**config.mk**
```make
export PLATFORM = ihp-sg13g2
export DESIGN_NAME = serial_subtractor
export DESIGN_NICKNAME = d
export VERILOG_FILES = /design/src/rtl/serial_subtractor.sv
export SDC_FILE = /design/constraint.sdc
export NUM_CORES = 1
export LEC_CHECK = 0
export BUFFER_PORTS_ARGS = -buffer_cell sg13g2_buf_2
export CAP_MARGIN = 20
export CORE_UTILIZATION = 51
export DETAILED_ROUTE_END_ITERATION = 16
export PLACE_DENSITY_LB_ADDON = 0.15
export SYNTH_ARGS = -nofsm -noshare
export SYNTH_HDL_FRONTEND = slang
export SYNTH_SLANG_ARGS = --single-unit
```
**constraint.sdc**
```tcl
create_clock -name clk -period 1.4 [get_ports clk]
set_input_delay 0 -clock clk [delete_from_list [all_inputs] [get_ports clk]]
set_output_delay 0 -clock clk [all_outputs]
set_load 0.01 [all_outputs]
```
**src/rtl/serial_subtractor.sv**
```systemverilog
// Multi-cycle unsigned subtractor: diff = a - b - b_in, processed LSB-first
// in DIGIT-bit groups, one group per clock, with start/busy/valid handshake.
module serial_subtractor #(
    parameter int unsigned WIDTH = 9,
    parameter int unsigned DIGIT = 3
) (
    input  logic             clk,
    input  logic             reset,
    input  logic             start,
    input  logic [WIDTH-1:0] a,
    input  logic [WIDTH-1:0] b,
    input  logic             b_in,
    output logic             busy,
    output logic             valid,
    output logic [WIDTH-1:0] diff,
    output logic             b_out
);

    localparam int unsigned G    = WIDTH / DIGIT;
    localparam int unsigned CW   = (G > 1) ? $clog2(G) : 1;
    localparam int unsigned IW   = (WIDTH > 1) ? $clog2(WIDTH) : 1;
    localparam logic [CW-1:0] LAST = CW'(G - 1);

    generate
        if (WIDTH % DIGIT != 0) begin : g_bad_digit
            $error("serial_subtractor: WIDTH must be a multiple of DIGIT");
        end
    endgenerate

    typedef enum logic [1:0] {
        IDLE = 2'd0,
        RUN  = 2'd1,
        DONE = 2'd2
    } state_t;

    state_t            state_q, state_n;
    logic [CW-1:0]     cnt_q, cnt_n;
    logic [WIDTH-1:0]  a_q, a_n;
    logic [WIDTH-1:0]  b_q, b_n;
    logic              borrow_q, borrow_n;
    logic [WIDTH-1:0]  part_q, part_n;
    logic              busy_n, valid_n, b_out_n;
    logic [WIDTH-1:0]  diff_n;

    logic [IW-1:0]     base;
    logic [DIGIT-1:0]  a_grp, b_grp;
    logic [DIGIT:0]    sub;

    // Next-state and next-output logic; one DIGIT-bit group per RUN cycle.
    always_comb begin
        state_n  = state_q;
        cnt_n    = cnt_q;
        a_n      = a_q;
        b_n      = b_q;
        borrow_n = borrow_q;
        part_n   = part_q;
        busy_n   = busy;
        valid_n  = valid;
        diff_n   = diff;
        b_out_n  = b_out;

        base  = IW'(cnt_q) * IW'(DIGIT);
        a_grp = a_q[base +: DIGIT];
        b_grp = b_q[base +: DIGIT];
        sub   = {1'b0, a_grp} - {1'b0, b_grp} - (DIGIT + 1)'(borrow_q);

        case (state_q)
            IDLE, DONE: begin
                if (start) begin
                    state_n  = RUN;
                    a_n      = a;
                    b_n      = b;
                    borrow_n = b_in;
                    cnt_n    = '0;
                    part_n   = '0;
                    busy_n   = 1'b1;
                    valid_n  = 1'b0;
                end
            end
            RUN: begin
                part_n[base +: DIGIT] = sub[DIGIT-1:0];
                borrow_n = sub[DIGIT];
                cnt_n    = cnt_q + CW'(1);
                if (cnt_q == LAST) begin
                    // Publish only the completed result; partials stay internal.
                    diff_n  = part_n;
                    b_out_n = sub[DIGIT];
                    busy_n  = 1'b0;
                    valid_n = 1'b1;
                    cnt_n   = '0;
                    state_n = DONE;
                end
            end
            default: state_n = IDLE;
        endcase
    end

    // State and output registers with synchronous reset.
    always_ff @(posedge clk) begin
        if (reset) begin
            state_q  <= IDLE;
            cnt_q    <= '0;
            a_q      <= '0;
            b_q      <= '0;
            borrow_q <= 1'b0;
            part_q   <= '0;
            busy     <= 1'b0;
            valid    <= 1'b0;
            diff     <= '0;
            b_out    <= 1'b0;
        end else begin
            state_q  <= state_n;
            cnt_q    <= cnt_n;
            a_q      <= a_n;
            b_q      <= b_n;
            borrow_q <= borrow_n;
            part_q   <= part_n;
            busy     <= busy_n;
            valid    <= valid_n;
            diff     <= diff_n;
            b_out    <= b_out_n;
        end
    end

endmodule

```
==> run_results.csv, run 1 <==
group,metric,value,unit
pwr,power-per-cell-area,498,nW/um2
critical_path,crit_path_end_kind,"flop",
global_route,grt_pass1_vias,1873,
cts,numClockSinks,41,
yosys,synth_cell_types,28,
timing,max_freq,0.761,GHz
yosys,ys_ff_latch,41,
pwr,power.switching,0.430,mW
global_route,antenna_found_initial,0,
worst_hold_path,hold_path.startpoint,"b_in",
routing,vias_per_cell,5.23,
cts,cts_root_buf,"buf_4",
yosys,syn_area_per_cell,16.3,um2
critical_path,crit_path_frequent_cell,"nor2b_2",
die,core-area,7110,um2
critical_path,slowest_delay,250,ps
yosys,syn_area,3790,um2
timing,final.setup.tns,0,ps
timing,hold_slack,83.8,ps
finish,drive_gt1_share,16.5,%
yosys,synthFlopType,"dfrbpq_1",
flow_run,max-cap-violations,0,
global_route,grt_overflow,0,
die,initial_utilization,53.3,%
timing,skew,4.17,ps
timing,finalHoldViolations,0,
routing,drt-total-wl,6.90,mm
critical_path,crit_buf_inv,1,
cts,cts_max_level,3,
yosys,ys_warn_count,1,
die,dieArea,14700,um2
pwr,pwr-share-comb,11.0,%
pwr,p_total,2.45,mW
routing,wire_per_inst,19.7,um
timing,post-route-period-util,93.8,%
critical_path,worstPathArrival,1420,ps
finish,area_delta_synth_final,29.9,%
timing,relSlewSlack,88.1,%
pwr,swShare,17.5,%
finish,final_nets,368,
routing,drtIter0Drc,94,
timing,setup_violations,0,
routing,drc_errors,0,
pwr,p_seq_share,67.9,%
die,num_tap_cells,0,
die,ios,34,
placement,place_hpwl,5.17,mm
finish,final_common_cell,"nand2_1",
critical_path,worst-path-max-fanout,6,
finish,mostFrequentLayoutCells,"58 x nand2_1, 41 x tiehi, 40 x dfrbpq_1",
yosys,netlist_instances,232,
global_route,grt_max_degree,9,
die,rows,22,
global_route,grt_usage,6.91,%
pwr,p_int,2.02,mW
placement,place.port_buffers,33,
finish,n_fill_cell,355,
cts,clk_pin_slew,40,ps
pwr,pwr-share-clk,21.1,%
die,die_w,121,um
critical_path,cp.required,1510,ps
timing,slew_viol_final,0,
yosys,yosysSeqAreaShare,53.0,%
worst_hold_path,hp-class,"in2reg",
worst_hold_path,holdPathStages,4,
critical_path,crit_slowest_cell,"or4_2",
run_status,status,"completed",
pwr,p_leak,162,nW
placement,gp_congestion,0.475,
critical_path,path_cells,"buf_4, nor2b_2, a22oi_1, nor2b_2, or4_2, a221oi_1, nand3b_1",
critical_path,critPathKind,"reg2reg",
cts,cts_buffers,9,
global_route,grt_pass1_wl,11.2,mm
routing,dr.pass1.iters,4,
critical_path,cp_top_family,"simple AND/OR/NAND/NOR gates",
cts,clock_latency,220,ps
die,die_h,121,um
routing,ant_nets,0,
critical_path,cp-start-kind,"flop",
cts,cts_tree,"done",
pwr,peakVddDrop,0.00500,V
critical_path,cp.depth,7,
cts,cts_max_path_buffers,2,
routing,vias,1836,
timing,tightest_slew,299,ps
timing,drv_fanout,0,
finish,n_antenna_cell,0,
critical_path,worstRegToRegCells,7,
critical_path,crit_start,"cnt_q[1]",
timing,finalWorstPathRequiredPeriod,1310,ps
critical_path,r2r_start,"cnt_q[1]",
==> layer usage <==
| layer | global-route usage, % | share of wire, % | vias up | routed length, um |
|---|---|---|---|---|
| Metal1 | - | - | 1011 | - |
| Metal3 | 9.21 | 37 | 41 | 2590 |
| Metal2 | 19.5 | 59 | 784 | 4110 |
| Metal4 | 0.195 | 3.0 | 0 | 209 |
| Metal5 | 0 | 0 | - | 0 |
==> final timing paths <==
path | endpoint | slack, ps
hold / removal | borrow_q | 80
setup / recovery | borrow_q | 90
setup reg to reg | borrow_q | 90
hold reg to reg | diff[7] | 290
==> kinds of logic (layout without fill, tap and decap cells) <==
| logic type | Yosys count | after routing | share of synthesized area [%] |
|---|---|---|---|
| simple gates | 106 | 106 | 23.9 |
| compound gates | 53 | 53 | 13.2 |
| flops | 41 | 41 | 53.0 |
| buf+inv | 20 | 99 | 4.65 |
| mux | 6 | 6 | 3.16 |
| xor+xnor | 5 | 5 | 1.92 |
| other cells | 1 | 41 | 0.192 |
==> worst min-delay path, cell delays in order <==
cell and delay, ps:
buf_2 60, a22oi_1 70, or2_1 70, nand3b_1 70
==> power by group through the flow <==
stage,combinational (mW),sequential [mW],clock (mW)
3_5_place_dp,0.225,1.68,0
5_1_grt,0.300,1.67,0.573
3_3_place_gp,0.219,1.68,0
2_1_floorplan,0.162,1.68,0
6_report,0.269,1.66,0.518
4_1_cts,0.261,1.66,0.532
==> Yosys cell counts (3+ instances only) <==
cell type / count / area [um2]
o21ai_1: 9 / 81.6
inv_1: 4 / 21.8
nand2b_1: 8 / 72.6
nand4_1: 4 / 43.5
nor2b_1: 3 / 27.2
or4_1: 3 / 43.5
a21oi_1: 36 / 327
nand2_1: 58 / 421
buf_1: 14 / 102
dfrbpq_1: 41 / 2010
nand3_1: 8 / 72.6
xnor2_1: 3 / 43.5
mux2_2: 6 / 120
nor2_1: 11 / 79.8
a22oi_1: 7 / 75.9
==> metrics by stage <==
step / instances / util [%] / setup WS (ps) / area [um2]
after detailed placement: 312 / 61.8 / -24.5 / 4390
after floorplan: 272 / - / 85.6 / 4080
final: 351 / 69.3 / 86.1 / 4920
after global placement: 312 / 61.8 / 49.9 / 4390
after global routing: 351 / 69.3 / -0.378 / 4920
after CTS: 350 / 69.0 / 28.6 / 4900
==> what timing repair did <==
action | CTS | global route
gates resized for setup | 1 | 4
hold endpoints to repair | 21 | 0
hold buffers | 20 | 0
setup buffers | 2 | 1
setup endpoints to repair | 4 | 10
pin swaps | 1 | 4
==> layout make-up <==
type | instances | area [um2] | share of cell area [%]
flip-flops and latches | 41 | 2010 | 40.9
multi-input cells | 170 | 1600 | 32.5
repair buffers | 78 | 816 | 16.6
tie cells | 41 | 298 | 6.05
clock buffers | 9 | 131 | 2.65
clock inverters | 7 | 38.1 | 0.774
inverters | 5 | 29.0 | 0.590
==> flip-flops by register name, indices dropped and copies added, names as in the netlist <==
name / count
a_q: 9
b_q: 9
b_out: 1
diff: 9
cnt_q: 2
part_q: 6
busy: 1
borrow_q: 1
state_q: 2
valid: 1
(Power assumes the default switching activity.)
==> run 2: changes to the inputs <==
CORE_MARGIN = 20   (was unset)
clock period = 1.2 ns   (was 1.4 ns; I/O delays follow)
==> run_results.csv, run 2 (synthesized netlist as in run 1, its figures left out) <==
group,metric,value,unit
critical_path,slowest_delay,240,ps
routing,vias_per_cell,5.11,
routing,drc_errors,0,
cts,cts_buffers,9,
timing,drv_fanout,0,
finish,mostFrequentLayoutCells,"58 x nand2_1, 41 x tiehi, 41 x buf_2",
flow_run,max-cap-violations,0,
cts,cts_tree,"done",
routing,wire_per_inst,19.2,um
critical_path,crit_path_frequent_cell,"buf_1",
pwr,pwr-share-clk,21.3,%
timing,tightest_slew,239,ps
timing,finalHoldViolations,0,
cts,cts_root_buf,"buf_4",
die,ios,34,
placement,gp_congestion,0.495,
timing,max_freq,0.749,GHz
die,initial_utilization,53.0,%
timing,relSlewSlack,90.5,%
die,dieArea,15900,um2
placement,place_hpwl,5.41,mm
die,num_tap_cells,0,
global_route,grt_pass1_wl,11.2,mm
critical_path,cp.required,1300,ps
global_route,grt_max_degree,9,
critical_path,reg2reg_slack,-140,ps
timing,final.setup.tns,-793,ps
worst_hold_path,min_to,"b_q[5]",
pwr,power-per-cell-area,572,nW/um2
routing,ant_nets,0,
finish,register_area,2010,um2
timing,rsz0062_at_grt,"true",
finish,largestRegisters,"a_q: 9 flops, b_q: 9 flops, diff: 9 flops",
pwr,p_seq_share,67.1,%
finish,multiInputGateArea,1610,um2
finish,n_fill_cell,356,
pwr,peakVddDrop,0.00886,V
critical_path,worstPathArrival,1440,ps
critical_path,crit_slowest_cell,"nor4_2",
finish,drive_gt1_share,18.5,%
timing,post-route-period-util,111,%
timing,skew,5.01,ps
critical_path,reg2reg_to,"part_q[2]",
die,die_w,126,um
placement,dp_slack,-77.1,ps
pwr,p_total,2.89,mW
finish,n_antenna_cell,0,
cts,cts_max_path_buffers,2,
run_status,violations,"negative setup slack",
placement,place.port_buffers,33,
cts,clock_latency,220,ps
die,core-area,7150,um2
finish,final_nets,385,
global_route,grt_pass1_vias,1862,
critical_path,worstRegToRegCells,8,
cts,numClockSinks,41,
finish,final_common_cell,"nand2_1",
die,rows,22,
routing,vias,1881,
critical_path,r2r_start,"cnt_q[1]",
critical_path,cp_top_family,"simple AND/OR/NAND/NOR gates",
global_route,grt_usage,6.24,%
global_route,grt_overflow,0,
worst_hold_path,hold_path.startpoint,"reset",
timing,finalWorstPathRequiredPeriod,1340,ps
pwr,p_leak,156,nW
routing,drtIter0Drc,68,
critical_path,cp-start-kind,"flop",
run_status,status,"finished with violations",
pwr,pwr-share-comb,11.6,%
worst_hold_path,holdPathStages,3,
pwr,swShare,18.0,%
timing,setup_slack,-136,ps
critical_path,crit_buf_inv,2,
pwr,power.switching,0.519,mW
timing,slew_viol_final,0,
routing,drt-total-wl,7.08,mm
worst_hold_path,hp-class,"in2reg",
critical_path,crit_path_end_kind,"flop",
global_route,antenna_found_initial,0,
routing,dr.pass1.iters,4,
critical_path,critPathKind,"reg2reg",
finish,utilization,70.7,%
pwr,p_int,2.37,mW
critical_path,worst-path-max-fanout,6,
cts,clk_pin_slew,50,ps
finish,area_delta_synth_final,33.5,%
timing,setup_violations,11,
critical_path,path_cells,"buf_1, mux2_2, a22oi_1, nor2b_2, nor4_2, buf_1, or4_1, nand3_1",
cts,cts_max_level,3,
die,die_h,126,um
-- run 2: changes by cell type in the layout (fill, tap and decap cells not counted) --
cell	change
a21oi_1	-1
a21oi_2	+1
buf_1	+12
buf_2	+7
buf_4	-1
dlygate4sd3_1	-1
nor2_1	-1
nor2_2	+1
nor2b_1	-1
nor2b_2	+1
or2_1	-1
or2_2	+1
-- run 2: worst max path at each step --
stage | startpoint | to | slack, ps | cells past startpoint
2_1_floorplan | cnt_q[1] | diff[8] | -60 | 7
3_3_place_gp | cnt_q[1] | part_q[5] | -50 | 8
3_5_place_dp | cnt_q[1] | part_q[5] | -80 | 8
4_1_cts | cnt_q[1] | part_q[5] | -70 | 8
5_1_grt | cnt_q[1] | part_q[2] | -180 | 8
6_report | cnt_q[1] | part_q[2] | -140 | 8
-- run 2: power groups by stage --
stage / Combinational [mW] / Sequential [mW] / Clock [mW]
2_1_floorplan: 0.191 / 1.96 / 0
3_3_place_gp: 0.274 / 1.96 / 0
3_5_place_dp: 0.280 / 1.97 / 0
4_1_cts: 0.328 / 1.94 / 0.629
5_1_grt: 0.368 / 1.94 / 0.680
6_report: 0.336 / 1.94 / 0.615
-- run 2: final cells by class --
type	count	area share [%]
tie	41	5.89
inverter	5	0.574
timing repair buffer	95	18.5
sequential	41	39.8
multi-input combinational	170	31.9
clock inverter	7	0.754
clock buffer	9	2.58
-- run 2: timing repair --
item,CTS,global route
endpoints found under the setup margin,11,17
setup buffers,3,7
hold buffers,19,0
pin swaps,9,12
resized for setup,4,2
hold endpoints to repair,19,0
-- run 2: worst register-to-register path: cells and delay by family (launching register included) --
kind                   cells  stage delay, ps
AO/OA/AOI/OAI              1             120
multiplexers               1             180
flip-flops                 1             230
AND/OR/NAND/NOR            4             460
buffers and inverters      2             230
-- run 2: layer usage --
metal / wire length (um) / part of all wire [%] / global-route usage, %
Metal4: 234 / 3.3 / 0
Metal5: 0 / 0 / 0
Metal3: 2600 / 37 / 8.02
Metal2: 4240 / 60 / 18.3
-- run 2: metrics by stage --
stage,area [um2],hold WS (ps),instances
floorplan,4080,106,272
global placement,4500,171,325
detailed placement,4500,176,325
CTS,5010,49.4,363
global route,5050,57.9,368
finish,5050,65.3,368
==> run 3: changes to the inputs <==
CORE_ASPECT_RATIO = 0.9   (was unset)
==> run_results.csv, run 3 (synthesized netlist as in run 1, its figures left out) <==
group,metric,value,unit
run_status,status,"finished with violations",
run_status,violations,"negative setup slack",
critical_path,reg2reg_slack,-80,ps
critical_path,crit_start,"cnt_q[1]",
timing,tightest_slew,214,ps
global_route,antenna_found_initial,0,
routing,vias_per_cell,5.09,
pwr,power-per-cell-area,570,nW/um2
die,initial_utilization,55.5,%
critical_path,cp-start-kind,"flop",
routing,drt-total-wl,7.09,mm
routing,metal2_length,3.83,mm
flow_run,max-cap-violations,0,
finish,mostFrequentLayoutCells,"58 x nand2_1, 41 x tiehi, 40 x dfrbpq_1, 40 x buf_2, 35 x a21oi_1",
critical_path,worstPathArrival,1380,ps
finish,area_delta_synth_final,33.3,%
die,die_h,122,um
critical_path,cp.required,1300,ps
placement,place_hpwl,5.51,mm
timing,setup_violations,11,
timing,final.setup.tns,-632,ps
routing,ant_nets,0,
global_route,grt_max_degree,9,
critical_path,worst-path-max-fanout,5,
placement,place_area,4510,um2
placement,place.port_buffers,33,
timing,max_freq,0.781,GHz
worst_hold_path,hp-class,"in2reg",
pwr,p_total,2.88,mW
die,rows,20,
cts,numClockSinks,41,
finish,n_antenna_cell,0,
die,dieArea,15900,um2
cts,cts_root_buf,"buf_4",
global_route,grt_usage,6.50,%
global_route,grt_pass1_wl,11.6,mm
timing,drv_fanout,0,
routing,wl_metal3,3.17,mm
finish,fin_area,5050,um2
timing,finalWorstPathRequiredPeriod,1280,ps
finish,drive_gt1_share,19.0,%
routing,wl_metal4,87,um
routing,drc_errors,0,
cts,clk_pin_slew,40,ps
global_route,grt_pass1_vias,1959,
timing,relSlewSlack,91.5,%
timing,skew,2.82,ps
critical_path,crit_path_end_kind,"flop",
finish,n_fill_cell,328,
die,core-area,6820,um2
critical_path,critPathKind,"reg2reg",
routing,drtIter0Drc,64,
critical_path,worstRegToRegCells,8,
routing,dr.pass1.iters,4,
routing,top_layer,"Metal4",
die,num_tap_cells,0,
cts,clock_latency,230,ps
pwr,peakVddDrop,0.0140,V
placement,dpl.cell_count,324,
finish,final_common_cell,"nand2_1",
die,die_w,131,um
timing,rsz0062_at_grt,"true",
cts,cts_tree,"done",
cts,cts_max_path_buffers,2,
critical_path,crit_end,"part_q[1]",
cts,cts_buffers,9,
critical_path,r2r_start,"cnt_q[1]",
pwr,p_leak,138,nW
global_route,grt_overflow,0,
routing,vias,1848,
critical_path,reg2reg_to,"part_q[1]",
timing,setup_slack,-80.5,ps
timing,finalHoldViolations,0,
finish,final_cells,363,
die,ios,34,
finish,final_nets,380,
routing,wire_per_inst,19.5,um
timing,slew_viol_final,0,
finish,largestRegisters,"a_q: 9 flops, b_q: 9 flops, diff: 9 flops",
cts,cts_max_level,3,
timing,post-route-period-util,107,%
placement,gp_congestion,0.504,
-- run 3: cell types whose count changed in the layout (fill, tap and decap cells not counted) --
cell / change
dlygate4sd3_1: -1
or2_2: -1
buf_1: -6
buf_4: +1
buf_8: +2
buf_2: -1
or2_1: +1
-- run 3: critical path: stages, from the launching register on --
cell	delay [ps]
dfrbpq_2	220
buf_8	80
mux2_2	170
a22oi_1	130
nor2b_2	180
buf_1	110
a21oi_2	40
xor2_1	120
o21ai_1	100
-- run 3: area by class of cell --
cell class | count | area [um2] | area share [%]
Sequential cell | 41 | 2010 | 39.8
Multi-Input combinational cell | 170 | 1610 | 31.9
Timing Repair Buffer | 90 | 929 | 18.4
Tie cell | 41 | 298 | 5.90
Clock buffer | 9 | 131 | 2.59
Clock inverter | 7 | 38.1 | 0.755
Inverter | 5 | 29.0 | 0.575
-- run 3: worst min-delay path by stage --
stage,start,cells after the start,to
after floorplan,b[2],2,b_q[2]
after global placement,a[8],3,a_q[8]
after detailed placement,a[1],3,a_q[1]
after CTS,start,4,state_q[1]
after global routing,start,4,state_q[1]
final,start,4,state_q[1]
-- run 3: where the power goes --
| group | total, mW | switching, mW | internal [mW] |
|---|---|---|---|
| registers | 1.94 | 0.0252 | 1.92 |
| logic | 0.337 | 0.170 | 0.167 |
| clock network | 0.598 | 0.305 | 0.292 |
-- run 3: stage by stage --
step	setup WS [ps]	hold slack (ps)	util [%]
floorplan	-63.1	106	-
global placement	-24.9	170	66.1
detailed placement	-85.7	175	66.1
CTS	-53.9	15.6	73.5
global route	-138	22.8	74.0
finish	-80.5	19.2	74.0
-- run 3: timing repair --
item,4_1_cts,5_1_grt
cloned,0,0
hold buffers,18,0
setup endpoints to repair,11,11
pin swaps,7,9
gates resized for setup,3,5
endpoints found under the hold margin,18,0
setup buffers,5,1
-- run 3: layer usage --
layer	vias up	global-route usage [%]
Metal5	-	0
Metal4	0	0
Metal3	16	10.7
Metal2	799	16.1
Metal1	1033	-
